Note: the PDK is modified. The flow below ran on ASAP7 with modified .lib files, in which the cells' delays, pin capacitances and power were randomly rescaled. The results are therefore not those of the original ASAP7. The other PDK files (.lef, .gds, wire RC) are unchanged.

`src/rtl/coproc_pkg.sv`:
```
// Shared constants for the multiply/divide/shift coprocessor: opcodes,
// shift formats, FSM state encoding and the ID word.
package coproc_pkg;

  localparam logic [3:0] OP_STATUS = 4'h0;
  localparam logic [3:0] OP_ID     = 4'h1;
  localparam logic [3:0] OP_PHI    = 4'h2;
  localparam logic [3:0] OP_PLO    = 4'h3;
  localparam logic [3:0] OP_QUO    = 4'h4;
  localparam logic [3:0] OP_REM    = 4'h5;
  localparam logic [3:0] OP_SHI    = 4'h6;
  localparam logic [3:0] OP_SLO    = 4'h7;
  localparam logic [3:0] OP_MUL    = 4'h8;
  localparam logic [3:0] OP_DIV    = 4'h9;
  localparam logic [3:0] OP_SHF    = 4'hA;

  localparam logic [1:0] FMT_LSL = 2'b00;
  localparam logic [1:0] FMT_LSR = 2'b01;
  localparam logic [1:0] FMT_ASR = 2'b10;
  localparam logic [1:0] FMT_ROL = 2'b11;

  localparam logic [7:0] ID_CONST = 8'h08;

  typedef enum logic [2:0] {
    ST_IDLE = 3'd0,
    ST_MUL  = 3'd1,
    ST_DIV  = 3'd2,
    ST_SHF  = 3'd3,
    ST_FIX  = 3'd4
  } state_e;

  function automatic logic is_start_op(input logic [3:0] op);
    return (op == OP_MUL) || (op == OP_DIV) || (op == OP_SHF);
  endfunction

endpackage

```
`src/rtl/mds_core.sv`:
```
// Sequencer and shared datapath: bit-serial multiply, restoring divide and
// one-bit-per-cycle double-cell shifter, plus the result registers.
module mds_core
  import coproc_pkg::*;
#(
  parameter int WIDTH = 16,
  parameter int CNTW  = 6
) (
  input  logic               clk,
  input  logic               arstn,
  input  logic               start,
  input  logic [3:0]         op,
  input  logic               sgn,
  input  logic [1:0]         fmt,
  input  logic [WIDTH-1:0]   a,
  input  logic [WIDTH-1:0]   b,
  input  logic [WIDTH-1:0]   c,
  output state_e             state_o,
  output logic [2*WIDTH-1:0] prod_o,
  output logic [WIDTH-1:0]   quo_o,
  output logic [WIDTH-1:0]   rem_o,
  output logic [2*WIDTH-1:0] shf_o,
  output logic               ovf_o
);

  localparam int W2 = 2 * WIDTH;
  localparam logic [CNTW:0]    CNT_ONE = (CNTW+1)'(1);
  localparam logic [CNTW:0]    CNT_W   = (CNTW+1)'(WIDTH);
  localparam logic [CNTW:0]    CNT_2W  = (CNTW+1)'(W2);
  localparam logic [WIDTH-1:0] SMIN    = {1'b1, {(WIDTH-1){1'b0}}};

  state_e             state_q, state_d;
  logic [CNTW:0]      cnt_q, cnt_d;
  logic [3:0]         op_q, op_d;
  logic [1:0]         fmt_q, fmt_d;
  logic               sgn_q, sgn_d, neg_q, neg_d, rneg_q, rneg_d, dz_q, dz_d;
  logic [WIDTH-1:0]   opd_q, opd_d, hi_q, hi_d, lo_q, lo_d, braw_q, braw_d;
  logic [W2-1:0]      prod_q, prod_d, shf_q, shf_d;
  logic [WIDTH-1:0]   quo_q, quo_d, rem_q, rem_d;
  logic               ovf_q, ovf_d;

  // Capture-time operand conditioning
  logic [WIDTH-1:0] a_mag, b_mag, c_mag;
  logic [W2-1:0]    dvd_mag;
  logic [CNTW:0]    cnt_raw, shf_cnt;

  always_comb begin
    a_mag   = (sgn && a[WIDTH-1]) ? -a : a;
    b_mag   = (sgn && b[WIDTH-1]) ? -b : b;
    c_mag   = (sgn && c[WIDTH-1]) ? -c : c;
    dvd_mag = (sgn && a[WIDTH-1]) ? -{a, b} : {a, b};
    cnt_raw = {1'b0, c[CNTW-1:0]};
    if (fmt == FMT_ROL) shf_cnt = cnt_raw % CNT_2W;
    else                shf_cnt = (cnt_raw >= CNT_2W) ? CNT_2W : cnt_raw;
  end

  // One adder serves both MUL (hi + multiplicand) and DIV (partial rem - divisor)
  logic [WIDTH:0]   add_x, add_y;
  logic             add_cin;
  logic [WIDTH+1:0] sum;

  always_comb begin
    add_x   = {1'b0, hi_q};
    add_y   = {1'b0, opd_q};
    add_cin = 1'b0;
    if (state_q == ST_DIV) begin
      add_x   = {hi_q, lo_q[WIDTH-1]};
      add_y   = ~{1'b0, opd_q};
      add_cin = 1'b1;
    end
    sum = {1'b0, add_x} + {1'b0, add_y} + {{(WIDTH+1){1'b0}}, add_cin};
  end

  logic [WIDTH:0]   mul_s;
  logic [W2-1:0]    acc, acc_sh;
  logic [WIDTH-1:0] q_fix, r_fix;
  logic             q_ovf;

  always_comb begin
    mul_s = lo_q[0] ? sum[WIDTH:0] : {1'b0, hi_q};
    acc   = {hi_q, lo_q};
    case (fmt_q)
      FMT_LSL: acc_sh = {acc[W2-2:0], 1'b0};
      FMT_LSR: acc_sh = {1'b0, acc[W2-1:1]};
      FMT_ASR: acc_sh = {acc[W2-1], acc[W2-1:1]};
      default: acc_sh = {acc[W2-2:0], acc[W2-1]};
    endcase
    q_fix = neg_q  ? -lo_q : lo_q;
    r_fix = rneg_q ? -hi_q : hi_q;
    // Negative quotients may reach -2^(W-1); positive ones stop one short
    q_ovf = sgn_q && (neg_q ? (lo_q > SMIN) : lo_q[WIDTH-1]);
  end

  always_comb begin
    state_d = state_q;
    cnt_d   = cnt_q;
    op_d    = op_q;
    fmt_d   = fmt_q;
    sgn_d   = sgn_q;
    neg_d   = neg_q;
    rneg_d  = rneg_q;
    dz_d    = dz_q;
    opd_d   = opd_q;
    hi_d    = hi_q;
    lo_d    = lo_q;
    braw_d  = braw_q;
    prod_d  = prod_q;
    quo_d   = quo_q;
    rem_d   = rem_q;
    shf_d   = shf_q;
    ovf_d   = ovf_q;
    case (state_q)
      ST_IDLE: begin
        if (start) begin
          op_d  = op;
          fmt_d = fmt;
          sgn_d = sgn;
          if (op == OP_MUL) begin
            state_d = ST_MUL;
            opd_d   = a_mag;
            hi_d    = '0;
            lo_d    = b_mag;
            neg_d   = sgn && (a[WIDTH-1] ^ b[WIDTH-1]);
            cnt_d   = CNT_W;
            ovf_d   = 1'b0;
          end else if (op == OP_DIV) begin
            state_d       = ST_DIV;
            opd_d         = c_mag;
            {hi_d, lo_d}  = dvd_mag;
            neg_d         = sgn && (a[WIDTH-1] ^ c[WIDTH-1]);
            rneg_d        = sgn && a[WIDTH-1];
            // Covers c == 0 as well: quotient would not fit in one cell
            dz_d          = (dvd_mag[W2-1:WIDTH] >= c_mag);
            braw_d        = b;
            cnt_d         = CNT_W;
            ovf_d         = 1'b0;
          end else begin
            state_d      = ST_SHF;
            {hi_d, lo_d} = {a, b};
            cnt_d        = shf_cnt;
          end
        end
      end
      ST_MUL: begin
        hi_d  = mul_s[WIDTH:1];
        lo_d  = {mul_s[0], lo_q[WIDTH-1:1]};
        cnt_d = cnt_q - CNT_ONE;
        if (cnt_q <= CNT_ONE) state_d = ST_FIX;
      end
      ST_DIV: begin
        if (dz_q) begin
          state_d = ST_FIX;
        end else begin
          hi_d  = sum[WIDTH+1] ? sum[WIDTH-1:0] : {hi_q[WIDTH-2:0], lo_q[WIDTH-1]};
          lo_d  = {lo_q[WIDTH-2:0], sum[WIDTH+1]};
          cnt_d = cnt_q - CNT_ONE;
          if (cnt_q <= CNT_ONE) state_d = ST_FIX;
        end
      end
      ST_SHF: begin
        if (cnt_q != '0) begin
          {hi_d, lo_d} = acc_sh;
          cnt_d        = cnt_q - CNT_ONE;
        end
        if (cnt_q <= CNT_ONE) state_d = ST_FIX;
      end
      ST_FIX: begin
        state_d = ST_IDLE;
        if (op_q == OP_MUL) begin
          prod_d = neg_q ? -acc : acc;
        end else if (op_q == OP_DIV) begin
          if (dz_q) begin
            quo_d = '1;
            rem_d = braw_q;
            ovf_d = 1'b1;
          end else begin
            quo_d = q_fix;
            rem_d = r_fix;
            ovf_d = q_ovf;
          end
        end else begin
          shf_d = acc;
        end
      end
      default: state_d = ST_IDLE;
    endcase
  end

  always_ff @(posedge clk or negedge arstn) begin
    if (!arstn) begin
      state_q <= ST_IDLE;
      cnt_q   <= '0;
      op_q    <= '0;
      fmt_q   <= '0;
      sgn_q   <= 1'b0;
      neg_q   <= 1'b0;
      rneg_q  <= 1'b0;
      dz_q    <= 1'b0;
      opd_q   <= '0;
      hi_q    <= '0;
      lo_q    <= '0;
      braw_q  <= '0;
      prod_q  <= '0;
      quo_q   <= '0;
      rem_q   <= '0;
      shf_q   <= '0;
      ovf_q   <= 1'b0;
    end else begin
      state_q <= state_d;
      cnt_q   <= cnt_d;
      op_q    <= op_d;
      fmt_q   <= fmt_d;
      sgn_q   <= sgn_d;
      neg_q   <= neg_d;
      rneg_q  <= rneg_d;
      dz_q    <= dz_d;
      opd_q   <= opd_d;
      hi_q    <= hi_d;
      lo_q    <= lo_d;
      braw_q  <= braw_d;
      prod_q  <= prod_d;
      quo_q   <= quo_d;
      rem_q   <= rem_d;
      shf_q   <= shf_d;
      ovf_q   <= ovf_d;
    end
  end

  assign state_o = state_q;
  assign prod_o  = prod_q;
  assign quo_o   = quo_q;
  assign rem_o   = rem_q;
  assign shf_o   = shf_q;
  assign ovf_o   = ovf_q;

endmodule

```
`src/rtl/coproc_mds.sv`:
```
// Coprocessor top: decodes go/sel into starts and reads, keeps the
// collision flag and the registered read port y.
module coproc_mds
  import coproc_pkg::*;
#(
  parameter int WIDTH = 16,
  parameter int CNTW  = 6
) (
  input  logic             clk,
  input  logic             arstn,
  input  logic [10:0]      sel,
  input  logic             go,
  output logic [WIDTH-1:0] y,
  output logic             busy,
  input  logic [WIDTH-1:0] a,
  input  logic [WIDTH-1:0] b,
  input  logic [WIDTH-1:0] c
);

  logic [3:0] op;
  logic       sgn;
  logic [1:0] fmt;
  logic       unused_sel;

  assign op         = sel[3:0];
  assign sgn        = sel[4];
  assign fmt        = sel[7:6];
  assign unused_sel = ^{sel[10:8], sel[5]};

  state_e             core_state;
  logic [2*WIDTH-1:0] prod, shf;
  logic [WIDTH-1:0]   quo, rem;
  logic               ovf;
  logic               is_start, start;

  assign busy     = (core_state != ST_IDLE);
  assign is_start = go && is_start_op(op);
  assign start    = is_start && !busy;

  mds_core #(.WIDTH(WIDTH), .CNTW(CNTW)) u_core (
    .clk     (clk),
    .arstn   (arstn),
    .start   (start),
    .op      (op),
    .sgn     (sgn),
    .fmt     (fmt),
    .a       (a),
    .b       (b),
    .c       (c),
    .state_o (core_state),
    .prod_o  (prod),
    .quo_o   (quo),
    .rem_o   (rem),
    .shf_o   (shf),
    .ovf_o   (ovf)
  );

  logic             collision_q, collision_d;
  logic [WIDTH-1:0] y_q, y_d, rd_word;

  always_comb begin
    rd_word = '0;
    case (op)
      OP_STATUS: rd_word = WIDTH'({collision_q, ovf, busy});
      OP_ID:     rd_word = WIDTH'(ID_CONST);
      OP_PHI:    rd_word = prod[2*WIDTH-1:WIDTH];
      OP_PLO:    rd_word = prod[WIDTH-1:0];
      OP_QUO:    rd_word = quo;
      OP_REM:    rd_word = rem;
      OP_SHI:    rd_word = shf[2*WIDTH-1:WIDTH];
      OP_SLO:    rd_word = shf[WIDTH-1:0];
      default:   rd_word = '0;
    endcase
  end

  // A status read and a rejected start cannot share one go, so order is moot
  always_comb begin
    collision_d = collision_q;
    y_d         = y_q;
    if (go && (op == OP_STATUS)) collision_d = 1'b0;
    if (is_start && busy)        collision_d = 1'b1;
    if (go && !is_start_op(op))  y_d = rd_word;
  end

  always_ff @(posedge clk or negedge arstn) begin
    if (!arstn) begin
      collision_q <= 1'b0;
      y_q         <= '0;
    end else begin
      collision_q <= collision_d;
      y_q         <= y_d;
    end
  end

  assign y = y_q;

endmodule

```
`config.mk`:
```
export PLATFORM = asap7
export DESIGN_NAME = coproc_mds
export DESIGN_NICKNAME = d
export VERILOG_FILES = /design/src/rtl/coproc_pkg.sv /design/src/rtl/mds_core.sv /design/src/rtl/coproc_mds.sv
export SDC_FILE = /design/constraint.sdc
export NUM_CORES = 1
export LEC_CHECK = 0
export CAP_MARGIN = 15
export CORE_ASPECT_RATIO = 1.4
export CORE_MARGIN = 1.2
export CORE_UTILIZATION = 50
export CORNER = WC
export DETAILED_ROUTE_END_ITERATION = 10
export DONT_BUFFER_PORTS = 1
export PLACE_DENSITY = 0.68
export SLEW_MARGIN = 20
export SYNTH_ARGS = -nofsm -noshare
export SYNTH_HDL_FRONTEND = slang
export SYNTH_HIERARCHICAL = 1
export SYNTH_MINIMUM_KEEP_SIZE = 0
export SYNTH_SLANG_ARGS = --single-unit
export WC_NLDM_LIB_FILES = /design/modified/asap7sc7p5t_AO_RVT_SS_nldm_211120.lib /design/modified/asap7sc7p5t_INVBUF_RVT_SS_nldm_220122.lib /design/modified/asap7sc7p5t_OA_RVT_SS_nldm_211120.lib /design/modified/asap7sc7p5t_SIMPLE_RVT_SS_nldm_211120.lib /design/modified/asap7sc7p5t_SEQ_RVT_SS_nldm_220123.lib
```
`constraint.sdc`:
```
# times in ps, capacitances in fF
create_clock -name clk -period 1360 [get_ports clk]
set_input_delay 68 -clock clk [delete_from_list [all_inputs] [get_ports clk]]
set_output_delay 68 -clock clk [all_outputs]
set_load 2 [all_outputs]
```
`asap7_excerpts/config.mk`:
```
# Excerpt of asap7/config.mk
# The design's config.mk overrides what is set with ?=.
export DONT_USE_CELLS          = *x1p*_ASAP7* *xp*_ASAP7*
export DONT_USE_CELLS          += SDF* ICG*
export IO_PLACER_H             ?= M4
export IO_PLACER_V             ?= M5
export PLACE_DENSITY ?= 0.60
export MIN_ROUTING_LAYER       ?= M2
export MIN_CLK_ROUTING_LAYER   ?= M4
export MAX_ROUTING_LAYER       ?= M7
```
`asap7_excerpts/tech.lef`:
```
# Excerpt of asap7/lef/asap7_tech_1x_201209.lef
LAYER M2
  TYPE ROUTING ;
  DIRECTION HORIZONTAL ;
  WIDTH 0.018 ;
  PITCH 0.045 0.036 ;
END M2
LAYER M3
  TYPE ROUTING ;
  DIRECTION VERTICAL ;
  PITCH 0.036 ;
  WIDTH 0.018 ;
END M3
LAYER M4
  TYPE ROUTING ;
  DIRECTION HORIZONTAL ;
  PITCH 0.048 ;
  WIDTH 0.024 ;
END M4
LAYER M5
  TYPE ROUTING ;
  DIRECTION VERTICAL ;
  PITCH 0.048 ;
  WIDTH 0.024 ;
END M5
LAYER M6
  TYPE ROUTING ;
  DIRECTION HORIZONTAL ;
  PITCH 0.064 ;
  WIDTH 0.032 ;
END M6
LAYER M7
  TYPE ROUTING ;
  DIRECTION VERTICAL ;
  PITCH 0.064 ;
  WIDTH 0.032 ;
  TYPE ROUTING ;
  DIRECTION VERTICAL ;
END M7
# Excerpt of asap7/lef/asap7sc7p5t_28_R_1x_220121a.lef
SITE asap7sc7p5t
  CLASS CORE ;
  SIZE 0.054 BY 0.270 ;
END asap7sc7p5t
```
`asap7_excerpts/setRC.tcl`:
```
# Excerpt of asap7/setRC.tcl
# Resistance in kohm and capacitance in fF, per um of wire. Final timing uses extracted values instead.
set_layer_rc -layer M2 -resistance 4.62311E-02 -capacitance 1.84542E-01
set_layer_rc -layer M3 -resistance 3.63251E-02 -capacitance 1.53955E-01
set_layer_rc -layer M4 -resistance 2.03083E-02 -capacitance 1.89434E-01
set_layer_rc -layer M5 -resistance 1.93005E-02 -capacitance 1.71593E-01
set_layer_rc -layer M6 -resistance 1.18619E-02 -capacitance 1.76146E-01
set_layer_rc -layer M7 -resistance 1.25311E-02 -capacitance 1.47030E-01
set_wire_rc -signal -resistance 3.23151E-02 -capacitance 1.73323E-01
set_wire_rc -clock -resistance 5.13971E-02 -capacitance 1.44549E-01
```
`asap7_excerpts/modified/cells.lib`:
```
/* modified .lib (not the original values) */
/* An excerpt, not the whole library; the values are the modified ones that the flow read. Cells:
   for some kinds of gate, the type with the most total area after synthesis (run 1). It also covers
   part of the worst setup path after synthesis (run 1). Delay tables are given for some arcs of
   that path, cut to the rows and columns near its slews and loads. Where several tables fit an
   arc's edges, the slowest sets its delay; tables that set no delay on this path are left out. The
   other tables are samples, cut to their first index points. Units and nominal conditions, the same
   in each file, are given once. Everything else is left out. */
/* /design/modified/asap7sc7p5t_AO_RVT_SS_nldm_211120.lib (modified) */
library (asap7sc7p5t_AO_RVT_SS_nldm_211120) {
  delay_model : table_lookup;
  capacitive_load_unit (1,ff);
  leakage_power_unit : "1pW";
  time_unit : "1ps";
  voltage_unit : "1V";
  nom_voltage : 0.63;
  lu_table_template (delay_template_7x7_x1) {
    variable_1 : input_net_transition;
    variable_2 : total_output_net_capacitance;
  }
  power_lut_template (power_template_7x7_x1) {
    variable_1 : input_transition_time;
    variable_2 : total_output_net_capacitance;
  }
  cell (AO21x1_ASAP7_75t_R) {
    area : 0.08748;
    leakage_power () {
      value : 1723.22;
    }
    pin (Y) {
      direction : output;
      function : "(A1 * A2) + (B)";
      max_capacitance : 46.08;
      internal_power () {
        related_pin : "B";
        when : "(!A1 * !A2)";
        rise_power (power_template_7x7_x1) {
          index_1 ("5, 10");
          index_2 ("0.72, 1.44, 2.88");
          values ( \
            "0.071008, 0.0733374, 0.0751176", \
            "0.0689511, 0.0713706, 0.073319" \
          );
        }
      }
    }
    pin (A1) {
      direction : input;
      capacitance : 0.571102;
    }
    pin (A2) {
      direction : input;
      capacitance : 0.58636;
    }
    pin (B) {
      direction : input;
      capacitance : 0.587347;
    }
  }
  cell (AO221x1_ASAP7_75t_R) {
    area : 0.1458;
    pin (Y) {
      direction : output;
      function : "(A1 * A2) + (B1 * B2) + (C)";
      max_capacitance : 46.08;
      timing () {
        related_pin : "B1";
        timing_sense : positive_unate;
        timing_type : combinational;
        when : "(A1 * !A2 * B2 * !C)";
        cell_fall (delay_template_7x7_x1) {
          index_1 ("20, 40, 80");
          index_2 ("0.72, 1.44, 2.88, 5.76");
          values ( \
            "41.1653, 46.2277, 54.5277, 68.7877", \
            "46.1356, 51.1957, 59.578, 73.8106", \
            "54.6532, 59.8588, 68.3867, 82.7171" \
          );
        }
      }
    }
    pin (A1) {
      direction : input;
      capacitance : 0.485242;
    }
    pin (A2) {
      direction : input;
      capacitance : 0.449181;
    }
    pin (B1) {
      direction : input;
      capacitance : 0.536858;
    }
    pin (B2) {
      direction : input;
      capacitance : 0.500678;
    }
    pin (C) {
      direction : input;
      capacitance : 0.497163;
    }
  }
}
/* /design/modified/asap7sc7p5t_INVBUF_RVT_SS_nldm_220122.lib (modified) */
library (asap7sc7p5t_INVBUF_RVT_SS_nldm_211120) {
  lu_table_template (delay_template_7x7_x1) {
    variable_1 : input_net_transition;
    variable_2 : total_output_net_capacitance;
  }
  cell (BUFx2_ASAP7_75t_R) {
    area : 0.0729;
    leakage_power () {
      value : 2734.55;
    }
    pin (Y) {
      direction : output;
      function : "A";
      max_capacitance : 92.16;
    }
    pin (A) {
      direction : input;
      capacitance : 0.75975;
    }
  }
  cell (BUFx3_ASAP7_75t_R) {
    area : 0.08748;
    pin (Y) {
      direction : output;
      function : "A";
      max_capacitance : 92.16;
      timing () {
        related_pin : "A";
        timing_sense : positive_unate;
        timing_type : combinational;
        cell_rise (delay_template_7x7_x1) {
          index_1 ("40, 80");
          index_2 ("2.88, 5.76, 11.52, 23.04");
          values ( \
            "45.527, 53.5913, 68.8852, 98.9473", \
            "57.4547, 65.732, 81.1428, 111.098" \
          );
        }
      }
    }
    pin (A) {
      direction : input;
      capacitance : 0.88156;
    }
  }
  cell (INVx1_ASAP7_75t_R) {
    area : 0.04374;
    leakage_power () {
      value : 1477.96;
    }
    pin (Y) {
      direction : output;
      function : "!A";
      max_capacitance : 46.08;
      timing () {
        related_pin : "A";
        timing_sense : negative_unate;
        timing_type : combinational;
        cell_fall (delay_template_7x7_x1) {
          index_1 ("40, 80, 160");
          index_2 ("0.72, 1.44, 2.88");
          values ( \
            "17.6036, 23.0628, 31.2857", \
            "23.7401, 31.6098, 43.1472", \
            "32.1256, 42.9924, 58.8906" \
          );
        }
      }
    }
    pin (A) {
      direction : input;
      capacitance : 0.821848;
    }
  }
}
/* /design/modified/asap7sc7p5t_OA_RVT_SS_nldm_211120.lib (modified) */
library (asap7sc7p5t_OA_RVT_SS_nldm_211120) {
  lu_table_template (delay_template_7x7_x1) {
    variable_1 : input_net_transition;
    variable_2 : total_output_net_capacitance;
  }
  cell (OA21x2_ASAP7_75t_R) {
    area : 0.10206;
    leakage_power () {
      value : 3069.69;
    }
    pin (Y) {
      direction : output;
      function : "(A1 * B) + (A2 * B)";
      max_capacitance : 92.16;
    }
    pin (A1) {
      direction : input;
      capacitance : 0.697687;
    }
    pin (A2) {
      direction : input;
      capacitance : 0.738377;
    }
    pin (B) {
      direction : input;
      capacitance : 0.722987;
    }
  }
  cell (OA22x2_ASAP7_75t_R) {
    area : 0.1458;
    pin (Y) {
      direction : output;
      function : "(A1 * B1) + (A1 * B2) + (A2 * B1) + (A2 * B2)";
      max_capacitance : 92.16;
      timing () {
        related_pin : "B1";
        timing_sense : positive_unate;
        timing_type : combinational;
        when : "(A1 * !A2 * !B2)";
        cell_rise (delay_template_7x7_x1) {
          index_1 ("10, 20, 40");
          index_2 ("1.44, 2.88");
          values ( \
            "31.1032, 36.5377", \
            "33.6135, 39.0386", \
            "38.4641, 43.8875" \
          );
        }
      }
    }
    pin (A1) {
      direction : input;
      capacitance : 0.687492;
    }
    pin (A2) {
      direction : input;
      capacitance : 0.739376;
    }
    pin (B1) {
      direction : input;
      capacitance : 0.62662;
    }
    pin (B2) {
      direction : input;
      capacitance : 0.698142;
    }
  }
}
/* /design/modified/asap7sc7p5t_SIMPLE_RVT_SS_nldm_211120.lib (modified) */
library (asap7sc7p5t_SIMPLE_RVT_SS_nldm_211120) {
  lu_table_template (delay_template_7x7_x1) {
    variable_1 : input_net_transition;
    variable_2 : total_output_net_capacitance;
  }
  power_lut_template (power_template_7x7_x1) {
    variable_1 : input_transition_time;
    variable_2 : total_output_net_capacitance;
  }
  cell (AND2x2_ASAP7_75t_R) {
    area : 0.08748;
    leakage_power () {
      value : 2574.64;
    }
    pin (Y) {
      direction : output;
      function : "(A * B)";
      max_capacitance : 92.16;
    }
    pin (A) {
      direction : input;
      capacitance : 0.483296;
    }
    pin (B) {
      direction : input;
      capacitance : 0.529619;
    }
  }
  cell (AND3x1_ASAP7_75t_R) {
    area : 0.08748;
    pin (Y) {
      direction : output;
      function : "(A * B * C)";
      max_capacitance : 46.08;
      timing () {
        related_pin : "B";
        timing_sense : positive_unate;
        timing_type : combinational;
        cell_rise (delay_template_7x7_x1) {
          index_1 ("40, 80, 160");
          index_2 ("2.88, 5.76, 11.52");
          values ( \
            "58.7422, 77.9243, 115.316", \
            "66.9506, 86.2733, 123.709", \
            "78.8727, 98.4463, 136.165" \
          );
        }
      }
    }
    pin (A) {
      direction : input;
      capacitance : 0.592561;
    }
    pin (B) {
      direction : input;
      capacitance : 0.552024;
    }
    pin (C) {
      direction : input;
      capacitance : 0.55117;
    }
  }
  cell (FAx1_ASAP7_75t_R) {
    area : 0.20412;
    pin (CON) {
      direction : output;
      function : "(!A * !B) + (!A * !CI) + (!B * !CI)";
      max_capacitance : 46.08;
      timing () {
        related_pin : "CI";
        timing_sense : negative_unate;
        timing_type : combinational;
        when : "(!A * B)";
        cell_rise (delay_template_7x7_x1) {
          index_1 ("20, 40");
          index_2 ("0.72, 1.44");
          values ( \
            "23.6895, 30.7371", \
            "28.2377, 35.18" \
          );
        }
      }
    }
    pin (SN) {
      direction : output;
      function : "(A * B * !CI) + (A * !B * CI) + (!A * B * CI) + (!A * !B * !CI)";
      max_capacitance : 46.08;
    }
    pin (A) {
      direction : input;
      capacitance : 2.23629;
    }
    pin (B) {
      direction : input;
      capacitance : 2.44689;
    }
    pin (CI) {
      direction : input;
      capacitance : 1.85681;
    }
  }
  cell (MAJx2_ASAP7_75t_R) {
    area : 0.13122;
    leakage_power () {
      value : 3928.35;
    }
    pin (Y) {
      direction : output;
      function : "(A * B) + (A * C) + (B * C)";
      max_capacitance : 92.16;
    }
    pin (A) {
      direction : input;
      capacitance : 0.73932;
    }
    pin (B) {
      direction : input;
      capacitance : 1.39149;
    }
    pin (C) {
      direction : input;
      capacitance : 1.17389;
    }
  }
  cell (NAND2x1_ASAP7_75t_R) {
    area : 0.08748;
    leakage_power () {
      value : 1948.01;
    }
    pin (Y) {
      direction : output;
      function : "(!A) + (!B)";
      max_capacitance : 46.08;
      timing () {
        related_pin : "A";
        timing_sense : negative_unate;
        timing_type : combinational;
        cell_rise (delay_template_7x7_x1) {
          index_1 ("5, 10");
          index_2 ("0.72, 1.44");
          values ( \
            "16.7568, 22.0701", \
            "18.5974, 23.9564" \
          );
        }
      }
    }
    pin (A) {
      direction : input;
      capacitance : 0.924899;
    }
    pin (B) {
      direction : input;
      capacitance : 0.924444;
    }
  }
  cell (NOR2x1_ASAP7_75t_R) {
    area : 0.08748;
    leakage_power () {
      value : 1582.46;
    }
    pin (Y) {
      direction : output;
      function : "(!A * !B)";
      max_capacitance : 46.08;
      timing () {
        related_pin : "A";
        timing_sense : negative_unate;
        timing_type : combinational;
        cell_rise (delay_template_7x7_x1) {
          index_1 ("5, 10");
          index_2 ("0.72, 1.44, 2.88");
          values ( \
            "9.06405, 12.0866, 18.0658", \
            "10.1249, 13.1699, 19.1736" \
          );
        }
      }
    }
    pin (A) {
      direction : input;
      capacitance : 0.940205;
    }
    pin (B) {
      direction : input;
      capacitance : 0.955654;
    }
  }
  cell (OR3x1_ASAP7_75t_R) {
    area : 0.08748;
    leakage_power () {
      value : 2343.39;
    }
    pin (Y) {
      direction : output;
      function : "(A) + (B) + (C)";
      max_capacitance : 46.08;
      timing () {
        related_pin : "A";
        timing_sense : positive_unate;
        timing_type : combinational;
        cell_rise (delay_template_7x7_x1) {
          index_1 ("5, 10, 20");
          index_2 ("0.72, 1.44");
          values ( \
            "13.6681, 17.1307", \
            "14.9072, 18.3868", \
            "17.3782, 20.8394" \
          );
        }
      }
    }
    pin (A) {
      direction : input;
      capacitance : 0.702949;
    }
    pin (B) {
      direction : input;
      capacitance : 0.653956;
    }
    pin (C) {
      direction : input;
      capacitance : 0.654623;
    }
  }
  cell (TIEHIx1_ASAP7_75t_R) {
    area : 0.04374;
    leakage_power () {
      value : 1.11723;
    }
    pin (H) {
      direction : output;
      function : "1";
    }
  }
  cell (XNOR2x2_ASAP7_75t_R) {
    area : 0.16038;
    leakage_power () {
      value : 3607.96;
    }
    pin (Y) {
      direction : output;
      function : "(A * B) + (!A * !B)";
      max_capacitance : 92.16;
      timing () {
        related_pin : "B";
        timing_sense : negative_unate;
        timing_type : combinational;
        when : "!A";
        cell_fall (delay_template_7x7_x1) {
          index_1 ("20, 40, 80");
          index_2 ("1.44, 2.88");
          values ( \
            "52.5944, 57.8565", \
            "57.6835, 62.9542", \
            "64.9474, 70.1877" \
          );
        }
      }
      internal_power () {
        related_pin : "B";
        when : "!A";
        rise_power (power_template_7x7_x1) {
          index_1 ("5, 10, 20");
          index_2 ("1.44, 2.88, 5.76");
          values ( \
            "0.299838, 0.304116, 0.308257", \
            "0.297095, 0.301282, 0.305439", \
            "0.294388, 0.2986, 0.302778" \
          );
        }
      }
    }
    pin (A) {
      direction : input;
      capacitance : 1.11872;
    }
    pin (B) {
      direction : input;
      capacitance : 1.0649;
    }
  }
}
/* /design/modified/asap7sc7p5t_SEQ_RVT_SS_nldm_220123.lib (modified) */
library (asap7sc7p5t_SEQ_RVT_SS_nldm_220123) {
  lu_table_template (delay_template_7x7) {
    variable_1 : input_net_transition;
    variable_2 : total_output_net_capacitance;
  }
  power_lut_template (passive_power_template_7x1) {
    variable_1 : input_transition_time;
  }
  cell (DFFASRHQNx1_ASAP7_75t_R) {
    area : 0.37908;
    leakage_power () {
      value : 4204.61;
    }
    pin (QN) {
      direction : output;
      function : "IQN";
      max_capacitance : 46.08;
      timing () {
        related_pin : "CLK";
        timing_sense : non_unate;
        timing_type : rising_edge;
        cell_fall (delay_template_7x7) {
          index_1 ("5, 10");
          index_2 ("2.88, 5.76, 11.52");
          values ( \
            "126.751, 151.822, 191.674", \
            "129.015, 154.069, 193.965" \
          );
        }
      }
    }
    pin (CLK) {
      direction : input;
      capacitance : 0.581536;
      internal_power () {
        when : "(!D * !RESETN * !SETN * !QN)";
        rise_power (passive_power_template_7x1) {
          index_1 ("5, 10, 20");
          values ( \
            "0.18255, 0.181199, 0.179057" \
          );
        }
      }
    }
    pin (D) {
      direction : input;
      capacitance : 0.707267;
    }
    pin (RESETN) {
      direction : input;
      capacitance : 0.943394;
    }
    pin (SETN) {
      direction : input;
      capacitance : 1.37539;
    }
    ff (IQN,IQNN) {
      clear : "!SETN";
      clocked_on : "CLK";
      next_state : "!D";
      preset : "!RESETN";
    }
  }
}
```
The following results are with the modified .lib, not the original.
======== After elaboration in Yosys (flattened, before gate mapping) ========
Index checks and enable logic that the tools add are counted.
word-level totals
  output and inout bits ................... 17
  bits in registers ....................... 198
  input bits .............................. 62
  logic and storage cells ................. 156
operators by class
  magnitude comparators ................... 4
  equal/unequal tests ..................... 26
  multiplexer cells ....................... 56
  add/subtract/negate cells ............... 10
  reduce and logical (&&, ||, !) cells .... 34
  bitwise operators ....................... 6
operator list
  operator              count
  $mux 16               20
  $pmux 16 s4           2
  $pmux 16 s8           1
  $pmux 32 s3           1
  $neg 16->16           5
  $mux 32               2
  $neg 32->32           2
  $mux 17               3
  $mux 7                6
  $pmux 7 s4            1
  $eq 4x4->1 const B    5
  $add 17x17->18        1
  $add 18x1->18         1
  $not 16->17           1
  $eq 4x3->1 const B    4
  $ge 16x16->1          1
  $gt 16x16->1 const B  1
  $mux 1                13
  $mux 3                4
  $logic_and 1x1->1     11
  $reduce_and 5->1      2
  $pmux 3 s3            1
  $reduce_and 3->1      3
  $eq 4x2->1 const B    2
  other kinds (28)      43

======== Longest topological paths before layout ========
Gate-level depths: netlist (run 1).
  depth after elaboration ................. 7
  gate-level depth with buffers ........... 16
  depth with buffers taken out ............ 13

======== Hierarchy ========
The synthesis (run 1) kept the hierarchy.
modules (own cells, without submodules)
  module      area an instance (um^2)  instances  sequential area each (um^2)  cells each
  mds_core    216.571                  1          68.613                       1656
  coproc_mds  22.832                   1          6.444                        160

======== Worst setup path after synthesis (run 1) ========
No wires, ideal clock.
  path type ............................... flip-flop to flip-flop
  from .................................... register u_core.state_q[1], in the netlist u_core/state_o[1]
  to ...................................... register u_core.hi_q[14]
  buffers on the path ..................... 3
  data arrival time ....................... 837.8 ps
  clock period less this slack ............ 879.8 ps
  required time ........................... 1318.0 ps
  path slack .............................. 480.2 ps
  setup time .............................. 42.0 ps
  cell stages (with the launch flop) ...... 16
  cells stage by stage .................... DFFASRHQNx1 INVx2 AND3x1 BUFx3 BUFx3 BUFx2 XNOR2x2 FAx1 INVx1 AO32x1 AO21x1 AO221x1 AO221x1 XOR2x2 AND2x2 OA22x2
on the way
  longest elaborated chain between the ends .. 7
  elaborated cells between the ends (all ways) .. 21
  those cells by class .................... add/sub (2); eq/ne (6); mux (7); reduce/logical (6)
RTL lines
  item                      RTL line                         text
  start: declaration        mds_core.sv:32                   state_e state_q, state_d;
  start signal: assignment  mds_core.sv:209                  state_q <= state_d;
  $eq 3x2->1                mds_core.sv:66, mds_core.sv:112
  $mux 17                   mds_core.sv:66                   if (state_q == ST_DIV) begin
  $add 17x17->18            mds_core.sv:71                   sum = {1'b0, add_x} + {1'b0, add_y} + {{(WIDTH+1){1'b0}}, add_cin};
  $add 18x1->18             mds_core.sv:71
  $mux 16                   mds_core.sv:154                  hi_d = sum[WIDTH+1] ? sum[WIDTH-1:0] : {hi_q[WIDTH-2:0], lo_q[WIDTH-1]};
  $mux 16                   mds_core.sv:151                  if (dz_q) begin
  $pmux 16 s4               mds_core.sv:112                  case (state_q)
  end signal: assignment    mds_core.sv:218                  hi_q <= hi_d;
  end: declaration          mds_core.sv:37                   logic [WIDTH-1:0] opd_q, opd_d, hi_q, hi_d, lo_q, lo_d, braw_q, braw_d;
Several ways; a longest one is shown, not always the timed one. The select of a mux whose other input is x is not followed.
A chain may end at the register's enable or synchronous reset.

======== Worst setup path after layout (run 1) ========
  from .................................... register u_core.state_q[1], in the netlist u_core/state_o[1]
  to ...................................... register u_core.hi_q[8]
Same word-level chain as after synthesis.

======== Cells and area after synthesis (run 1), for the excerpt's cell types ========
cells by type
  library cell      count  total area (um^2)
  DFFASRHQNx1       198    75.058
  XNOR2x2           109    17.481
  AO21x1            180    15.746
  OA21x2            120    12.247
  NAND2x1           134    11.722
  NOR2x1            100    8.748
  INVx1             181    7.917
  BUFx2             100    7.290
  AND2x2            78     6.823
  AND3x1            55     4.811
  OR3x1             53     4.636
  OA22x2            31     4.520
  AO221x1           24     3.499
  BUFx3             14     1.225
  MAJx2             7      0.919
  FAx1              1      0.204
  TIEHIx1           2      0.087
  other types (34)  429    56.468
  all cells         1816   239.404

======== Slew, load and delay along the worst setup path after synthesis (run 1) ========
No wires, ideal clock.
start of the path
  path type ............................... flip-flop to flip-flop
  launch clock arrival .................... 0.0 ps
arc by arc
  library cell  arc        edges         input slew (ps)  fanout  load (fF)  arc delay (ps)  output arrival (ps)
  DFFASRHQNx1   CLK to QN  rise to fall  0.0              3       3.11       126.5           126.5
  INVx2         A to Y     fall to rise  75.9             6       3.73       37.3            163.7
  AND3x1        B to Y     rise to rise  45.1             5       3.69       65.2            228.9
  BUFx3         A to Y     rise to rise  63.1             10      7.99       66.5            295.4
  BUFx3         A to Y     rise to rise  54.1             10      7.74       63.1            358.5
  BUFx2         A to Y     rise to rise  52.4             10      6.89       70.9            429.4
  XNOR2x2       B to Y     rise to fall  66.2             1       1.86       64.0            493.4
  FAx1          CI to CON  fall to rise  20.9             1       0.82       24.9            518.3
  INVx1         A to Y     rise to fall  43.1             2       1.64       24.9            543.2
  AO32x1        A1 to Y    fall to fall  26.2             2       1.03       43.9            587.0
  AO21x1        A1 to Y    fall to fall  20.0             3       2.22       39.4            626.5
  AO221x1       B1 to Y    fall to fall  27.1             3       2.22       52.5            679.0
  AO221x1       B1 to Y    fall to fall  31.1             2       1.55       49.6            728.6
  XOR2x2        A to Y     fall to rise  25.3             2       1.44       50.9            779.4
  AND2x2        A to Y     rise to rise  18.8             1       0.63       29.2            808.6
  OA22x2        B1 to Y    rise to rise  13.4             1       0.71       29.2            837.8
end of the path
  data arrival time ....................... 837.8 ps
  required time ........................... 1318.0 ps
  path slack .............................. 480.2 ps

The following results are with the modified .lib, not the original.
==> results of run 1 <==
cells in the final DEF (no fill, tap or decap), types with 69 or more instances in the layout:
cell / count
XNOR2x2: 109
AND2x2: 78
DFFASRHQNx1: 198
BUFx2: 188
OA21x2: 120
AO21x1: 180
NOR2x1: 100
OA211x2: 69
INVx1: 181
NAND2x1: 134
TIEHIx1: 198
cell families (layout without fill, tap and decap cells):
logic type                 Yosys count  in the layout  share of synthesized area, %
xor gates and xnor gates           146            146                         9.781
and+or+nand+nor                    527            527                         19.93
adders and majority gates            8              8                        0.4689
AOI/OAI and AO/OA                  618            618                         30.51
DFF                                198            198                         31.35
buffers and inverters              317            432                         7.917
other                                2            198                       0.03654
power by group through the flow:
| stage | Clock, uW | Sequential, uW | Combinational (uW) |
|---|---|---|---|
| finish | 185 | 233 | 583 |
| global route | 189 | 237 | 605 |
| CTS | 185 | 235 | 572 |
| detailed placement | 0 | 237 | 545 |
| global placement | 0 | 236 | 540 |
| floorplan | 0 | 224 | 506 |
state kept, by name, summed over array words and instances, names as in the netlist, 2 cells and up:
| signal | count |
|---|---|
| u_core/rem_o | 16 |
| u_core/cnt_q | 7 |
| u_core/op_q | 4 |
| u_core/braw_q | 16 |
| u_core/opd_q | 16 |
| u_core/hi_q | 16 |
| u_core/quo_o | 16 |
| u_core/shf_o | 32 |
| u_core/fmt_q | 2 |
| u_core/prod_o | 32 |
| u_core/state_o | 3 |
| y | 16 |
| u_core/lo_q | 16 |
area by class of cell:
type                       count  area, um2  share of cell area, %
multi-input combinational   1299      145.3                  54.24
sequential                   198      75.06                  28.02
tie                          198      8.661                  3.233
inverter                     190      8.486                  3.168
clock inverter                12      1.808                 0.6749
timing repair buffer         210      17.18                  6.411
tap                          190      5.540                  2.068
clock buffer                  20      5.861                  2.188
metal layers:
layer / vias up / share of wire [%] / GRT usage (%)
M6: 0 / 0 / 0
M1: 6775 / - / -
M4: 85 / 9.5 / 2.346
M2: 10650 / 32 / 26.02
M5: 0 / 2.2 / 2.558
M3: 1228 / 57 / 30.48
M7: - / 0 / 0
worst reg2reg max path: cells and delay by family (launching register included):
family | cells | stage delay, ps
AO/OA/AOI/OAI | 7 | 368
buffers and inverters | 4 | 329
flip-flops | 1 | 174
AND/OR/NAND/NOR | 2 | 154
stage by stage:
step	cell area [um2]	total power (uW)	setup WS, ps	hold slack, ps	util (%)
floorplan	248.0	730.3	480.2	33.54	-
global placement	245.7	776.2	343.5	44.04	52.01
detailed placement	245.8	782.1	337.5	43.36	52.05
CTS	265.1	991.8	320.8	0.1094	56.13
global route	267.9	1031	257.8	1.176	56.72
finish	267.9	1002	281.5	4.611	56.72
path summary, 6_finish.rpt:
check	start	end	slack (ps)	depth (start not counted)
max in group asynchronous	arstn	u_core/shf_o[26]$_DFFE_PN0P_	1128	5
worst max-delay path	u_core/state_o[1]$_DFFE_PN0P_	u_core/hi_q[8]$_DFFE_PN0P_	282	13
worst max register to register	u_core/state_o[1]$_DFFE_PN0P_	u_core/hi_q[8]$_DFFE_PN0P_	282	13
worst min register to register	u_core/rem_o[15]$_DFFE_PN0P_	u_core/rem_o[15]$_DFFE_PN0P_	102	1
worst min-delay path	arstn	u_core/braw_q[3]$_DFFE_PN0P_	5	4
min in group clk	a[8]	u_core/hi_q[8]$_DFFE_PN0P_	5	5
what timing repair did:
item,in CTS,in global routing
endpoints found under the hold margin,297,107
hold buffers,158,4
setup buffers,0,0
==> impl_metrics.env, run 1 <==
export IMPL_wl_m3_um=3619
export IMPL_fin_crit_sh_pct=79.30
export IMPL_status="finished clean"
export IMPL_dieArea_um2=591.1
export IMPL_overflow=0
export IMPL_area_delta_synth_final_pct=11.90
export IMPL_yosysTopAreaCellShare_pct=31.35
export IMPL_switchingPower_uw=451.0
export IMPL_grt_pass1_vias=16570
export IMPL_cts_clk_slew_worst_paths_ps=34
export IMPL_clock_fmax_mhz=927.2
export IMPL_crit_chain="INVx2 -> AND3x1 -> BUFx3 -> BUFx6f -> BUFx6f -> AO21x1 -> AO22x1 -> OAI21x1 -> AO32x1 -> AOI21x1 -> NAND2x1 -> OA211x2 -> AOI22x1"
export IMPL_routed_via_density=8.088
export IMPL_grt_usage_pct=12.80
export IMPL_clockBufferDepth=2
export IMPL_seqPwrFrac_pct=23.3
export IMPL_yosysSeqAreaShare_pct=31.35
export IMPL_synth_most_common_cell="DFFASRHQNx1"
export IMPL_critPathMaxStageDelay_ps=174
export IMPL_drt_initial_drc_count=471
export IMPL_fin_nets=2177
export IMPL_core_area_um2=472.3
export IMPL_critical_path_top_delay_family="compound AO/OA/AOI/OAI gates"
export IMPL_finalHoldViolations=0
export IMPL_fillers=2522
export IMPL_m2Wirelength_um=2028
export IMPL_dp_hpwl_um=4651
export IMPL_cts_sinks=198
export IMPL_htree_levels=4
export IMPL_async_flop_share_pct=100.0
export IMPL_fin_cells=2317
export IMPL_worst_setup_path_type="reg -> reg"
export IMPL_m4_wirelength_um=608
export IMPL_syn_cell_area_um2=239.4
export IMPL_synth_ff_type="DFFASRHQNx1"
export IMPL_die_x_um=20.89
export IMPL_rsz0062_at_grt="no"
export IMPL_yosys_top_cells_area="DFFASRHQNx1 31%, XNOR2x2 7.3%, AO21x1 6.6%"
export IMPL_clockRootBuffer="BUFx8"
export IMPL_syn_inst=1816
export IMPL_drive_gt1_share_pct=37.71
export IMPL_path_buf_inv=4
export IMPL_clk_latency_ps=177
export IMPL_clkPwrFrac_pct=18.5
export IMPL_power_density_mw_per_mm2=3739
export IMPL_slew_headroom_pct=20.88
export IMPL_cp_slowest_cell="DFFASRHQNx1"
export IMPL_switching_share_pct=45.02
export IMPL_grt_pass1_wl_um=9457
export IMPL_fin_setup_tns_ps=0
export IMPL_portBuffers=0
export IMPL_start_util_pct=50.69
export IMPL_firstDrtPassIters=7
export IMPL_synth_seq_cells=198
export IMPL_post_route_min_period_ps=1078
export IMPL_grt_max_degree=199
export IMPL_synth_top_cell_by_area="DFFASRHQNx1"
export IMPL_wl_um=6397
export IMPL_cts_tree="done"
export IMPL_avgSynthCellArea_um2=0.1318
export IMPL_dp_cells=2111
export IMPL_netlist_top_cells_count="198 x DFFASRHQNx1, 181 x INVx1, 180 x AO21x1"
export IMPL_p_int_uw=547.1
export IMPL_ys_types=51
export IMPL_skew_ps=17.02
export IMPL_antenna_cells=0
export IMPL_ys_warn_count=33
export IMPL_drv_slew=0
export IMPL_irDropWorstVdd_v=0.001554
export IMPL_drcViolationCount=0
export IMPL_io_pins=79
export IMPL_cp_arrival_ps=1200
export IMPL_vias=18740
export IMPL_worst_setup_path_start_kind="flip-flop"
export IMPL_required_ps=1482
export IMPL_num_rows=95
export IMPL_cts_inserted_buffers=17
export IMPL_tightest_slew_ps=253.2
export IMPL_min_path_type="in -> async"
export IMPL_setup_viol=0
export IMPL_die_h_um=28.29
export IMPL_maxCapViolCount=0
export IMPL_place_gp_congestion=0.5966
export IMPL_antenna_left=0
export IMPL_crit_path_end_kind="flip-flop"
export IMPL_worst_path_most_repeated_cell="BUFx6f"
export IMPL_wl_per_cell_um=2.761
export IMPL_combinationalPowerShare_pct=58.2
export IMPL_leakagePower_uw=3.570
export IMPL_critPathMaxFanout=24
No activity file was read; power rests on OpenSTA's default activity.
==> run 2, diff against run 1 <==
Settings changed: ABC_AREA from default to 1.
Clock period 1360 ps to 1072 ps, I/O delays scaled along.
The following results are with the modified .lib, not the original.
==> run 2 against run 1 <==
The run now ends with hold timing unresolved. Critical path depth unchanged. Cell area up 17%. Flip-flop and latch count unchanged. Register-to-register slack worse by 160 ps. Clock power up 28%. Non-clock buffer count up 58. Largest cell class unchanged.
==> impl_metrics.env, run 2 <==
export IMPL_grt_pass1_wl_um=10310
export IMPL_fin_nets=2808
export IMPL_netlist_top_cells_count="631 x NOR2x1, 407 x INVx1, 205 x NOR3x1"
export IMPL_syn_inst=2355
export IMPL_worst_slack_ps=123.0
export IMPL_cts_inserted_buffers=17
export IMPL_r2r_slack_ps=123
export IMPL_post_cts_setup_buffer_count=0
export IMPL_skew_ps=29.13
export IMPL_critPathMaxFanout=23
export IMPL_wl_per_cell_um=2.294
export IMPL_portBuffers=0
export IMPL_wl_m3_um=3804
export IMPL_async_flop_share_pct=100.0
export IMPL_m4_wirelength_um=478
export IMPL_yosysSeqAreaShare_pct=27.01
export IMPL_finalHoldViolations=1
export IMPL_fin_area_um2=313.2
export IMPL_min_from="sel[2]"
export IMPL_violations="hold timing"
export IMPL_r2r_start="u_core/state_o[2]$_DFFE_PN0P_"
export IMPL_wl_um=6792
export IMPL_dp_hpwl_um=5231
export IMPL_crit_path_end_kind="flip-flop"
export IMPL_num_rows=102
export IMPL_cts_clk_slew_worst_paths_ps=33
export IMPL_area_delta_synth_final_pct=12.74
export IMPL_layout_area_seq_um2=75.06
export IMPL_r2r_cells=13
export IMPL_slew_headroom_pct=18.21
export IMPL_firstDrtPassIters=4
export IMPL_drv_slew=0
export IMPL_clockRootBuffer="BUFx8"
export IMPL_grt_pass1_vias=18920
export IMPL_dp_cells=2688
export IMPL_synth_ff_type="DFFASRHQNx1"
export IMPL_fin_crit_sh_pct=88.52
export IMPL_whs_ps=-1.841
export IMPL_cp_arrival_ps=1107
export IMPL_tightest_slew_ps=261.7
export IMPL_irDropWorstVdd_v=0.001867
export IMPL_overflow=0
export IMPL_yosys_top_cells_area="DFFASRHQNx1 27%, NOR2x1 20%, NOR3x1 12%"
export IMPL_die_h_um=30.29
export IMPL_placement_cell_area_um2=286.7
export IMPL_grt_max_degree=199
export IMPL_power_density_mw_per_mm2=4340
export IMPL_layout_commonest_cell="NOR2x1"
export IMPL_die_x_um=22.32
export IMPL_dpl_worst_slack_ps=211.3
export IMPL_ys_types=44
export IMPL_synth_most_common_cell="NOR2x1"
export IMPL_antenna_left=0
export IMPL_cts_tree="done"
export IMPL_clk_latency_ps=187
export IMPL_dieArea_um2=676.2
export IMPL_routed_via_density=6.952
export IMPL_min_path_type="in -> reg"
export IMPL_multi_input_area_um2=176.1
export IMPL_drt_initial_drc_count=395
export IMPL_rsz0062_at_grt="no"
export IMPL_regToRegEndpoint="u_core/hi_q[5]$_DFFE_PN0P_"
export IMPL_drcViolationCount=0
export IMPL_syn_cell_area_um2=277.9
export IMPL_htree_levels=4
export IMPL_setup_viol=0
export IMPL_status="finished with violations"
export IMPL_grt_usage_pct=11.98
export IMPL_required_ps=1230
export IMPL_maxCapViolCount=0
export IMPL_core_area_um2=547.3
export IMPL_hold_end="y[1]$_DFFE_PN0P_"
export IMPL_yosysTopAreaCellShare_pct=27.01
export IMPL_holdPathStages=7
export IMPL_fin_cells=2961
export IMPL_synth_top_cell_by_area="DFFASRHQNx1"
export IMPL_vias=20590
export IMPL_fillers=2949
export IMPL_synth_seq_cells=198
export IMPL_io_pins=79
export IMPL_final_cell_mix="631 x NOR2x1, 403 x INVx1, 248 x BUFx2"
export IMPL_leakagePower_uw=4.092
export IMPL_worst_setup_path_type="reg -> reg"
export IMPL_ys_warn_count=33
export IMPL_cts_sinks=198
export IMPL_worst_setup_path_start_kind="flip-flop"
export IMPL_post_route_min_period_ps=949.0
export IMPL_drive_gt1_share_pct=21.65
export IMPL_avgSynthCellArea_um2=0.1180
export IMPL_m2Wirelength_um=2169
export IMPL_start_util_pct=50.77
export IMPL_clockBufferDepth=2
export IMPL_fin_setup_tns_ps=0
export IMPL_place_gp_congestion=0.6174
export IMPL_clock_fmax_mhz=1054
export IMPL_antenna_cells=0
## run 2: how the worst max path moves through the flow
stage	from	to	slack (ps)
floorplan	u_core/state_o[2]$_DFFE_PN0P_	u_core/hi_q[5]$_DFFE_PN0P_	403
global placement	u_core/state_o[2]$_DFFE_PN0P_	u_core/lo_q[14]$_DFFE_PN0P_	223
detailed placement	u_core/state_o[2]$_DFFE_PN0P_	u_core/lo_q[14]$_DFFE_PN0P_	211
CTS	u_core/state_o[2]$_DFFE_PN0P_	u_core/lo_q[14]$_DFFE_PN0P_	153
global route	u_core/state_o[2]$_DFFE_PN0P_	u_core/hi_q[5]$_DFFE_PN0P_	106
finish	u_core/state_o[2]$_DFFE_PN0P_	u_core/hi_q[5]$_DFFE_PN0P_	123
## run 2: through the flow
step                      power [uW]  utilization (%)
after detailed placement        1075            52.39
after global routing            1410            57.24
after global placement          1065            52.34
final                           1359            57.24
after CTS                       1352            56.67
after floorplan                 1002                -
## run 2: layout make-up
cell class,instances,area share (%)
clock inverters,9,0.2420
flip-flops and latches,198,23.96
repair buffers,268,6.982
clock buffers,22,2.001
tie cells,198,2.765
multi-input cells,1645,56.23
well taps,204,1.899
inverters,417,5.916
## run 2: layer usage
| metal | track usage (%) | vias up | share of wire [%] |
|---|---|---|---|
| M1 | - | 8011 | - |
| M2 | 23.45 | 11390 | 32 |
| M3 | 28.18 | 1051 | 56 |
| M4 | 1.602 | 130 | 7.0 |
| M5 | 4.358 | 2 | 5.0 |
| M6 | 0 | 2 | 0 |
| M7 | 0 | - | 0.015 |
## run 2: power breakdown
group | total, uW | internal (uW) | leakage (uW) | switching (uW)
clock network | 236 | 144 | 0.222 | 91.7
registers | 236 | 175 | 0.462 | 59.8
logic | 887 | 335 | 3.41 | 549
## run 2: critical path, cell delays in order (launching register included)
cell	delay, ps
DFFASRHQNx1	168
INVx4	41
NOR3x1	37
AND4x1	78
BUFx2	57
NOR2x1	21
OR3x1	37
NOR2x1	105
INVx2	119
BUFx2	133
AOI211x1	48
OAI21x1	28
NOR3x1	19
NOR2x2	11
## run 2: cells by family after synthesis
kind of cell             Yosys count  share of synthesized area, %
AO/OA/AOI/OAI                    454                         17.76
XOR/XNOR                          80                         4.623
adder cells (fa/ha/maj)           10                        0.4985
buffers and inverters            510                         9.561
flip-flops                       198                         27.01
other                              2                       0.03148
AND/OR/NAND/NOR                 1101                         40.51
## run 2: what timing repair did
action | in CTS | in global routing
hold endpoints to repair | 297 | 82
hold buffers | 223 | 10
endpoints found under the setup margin | 0 | 0
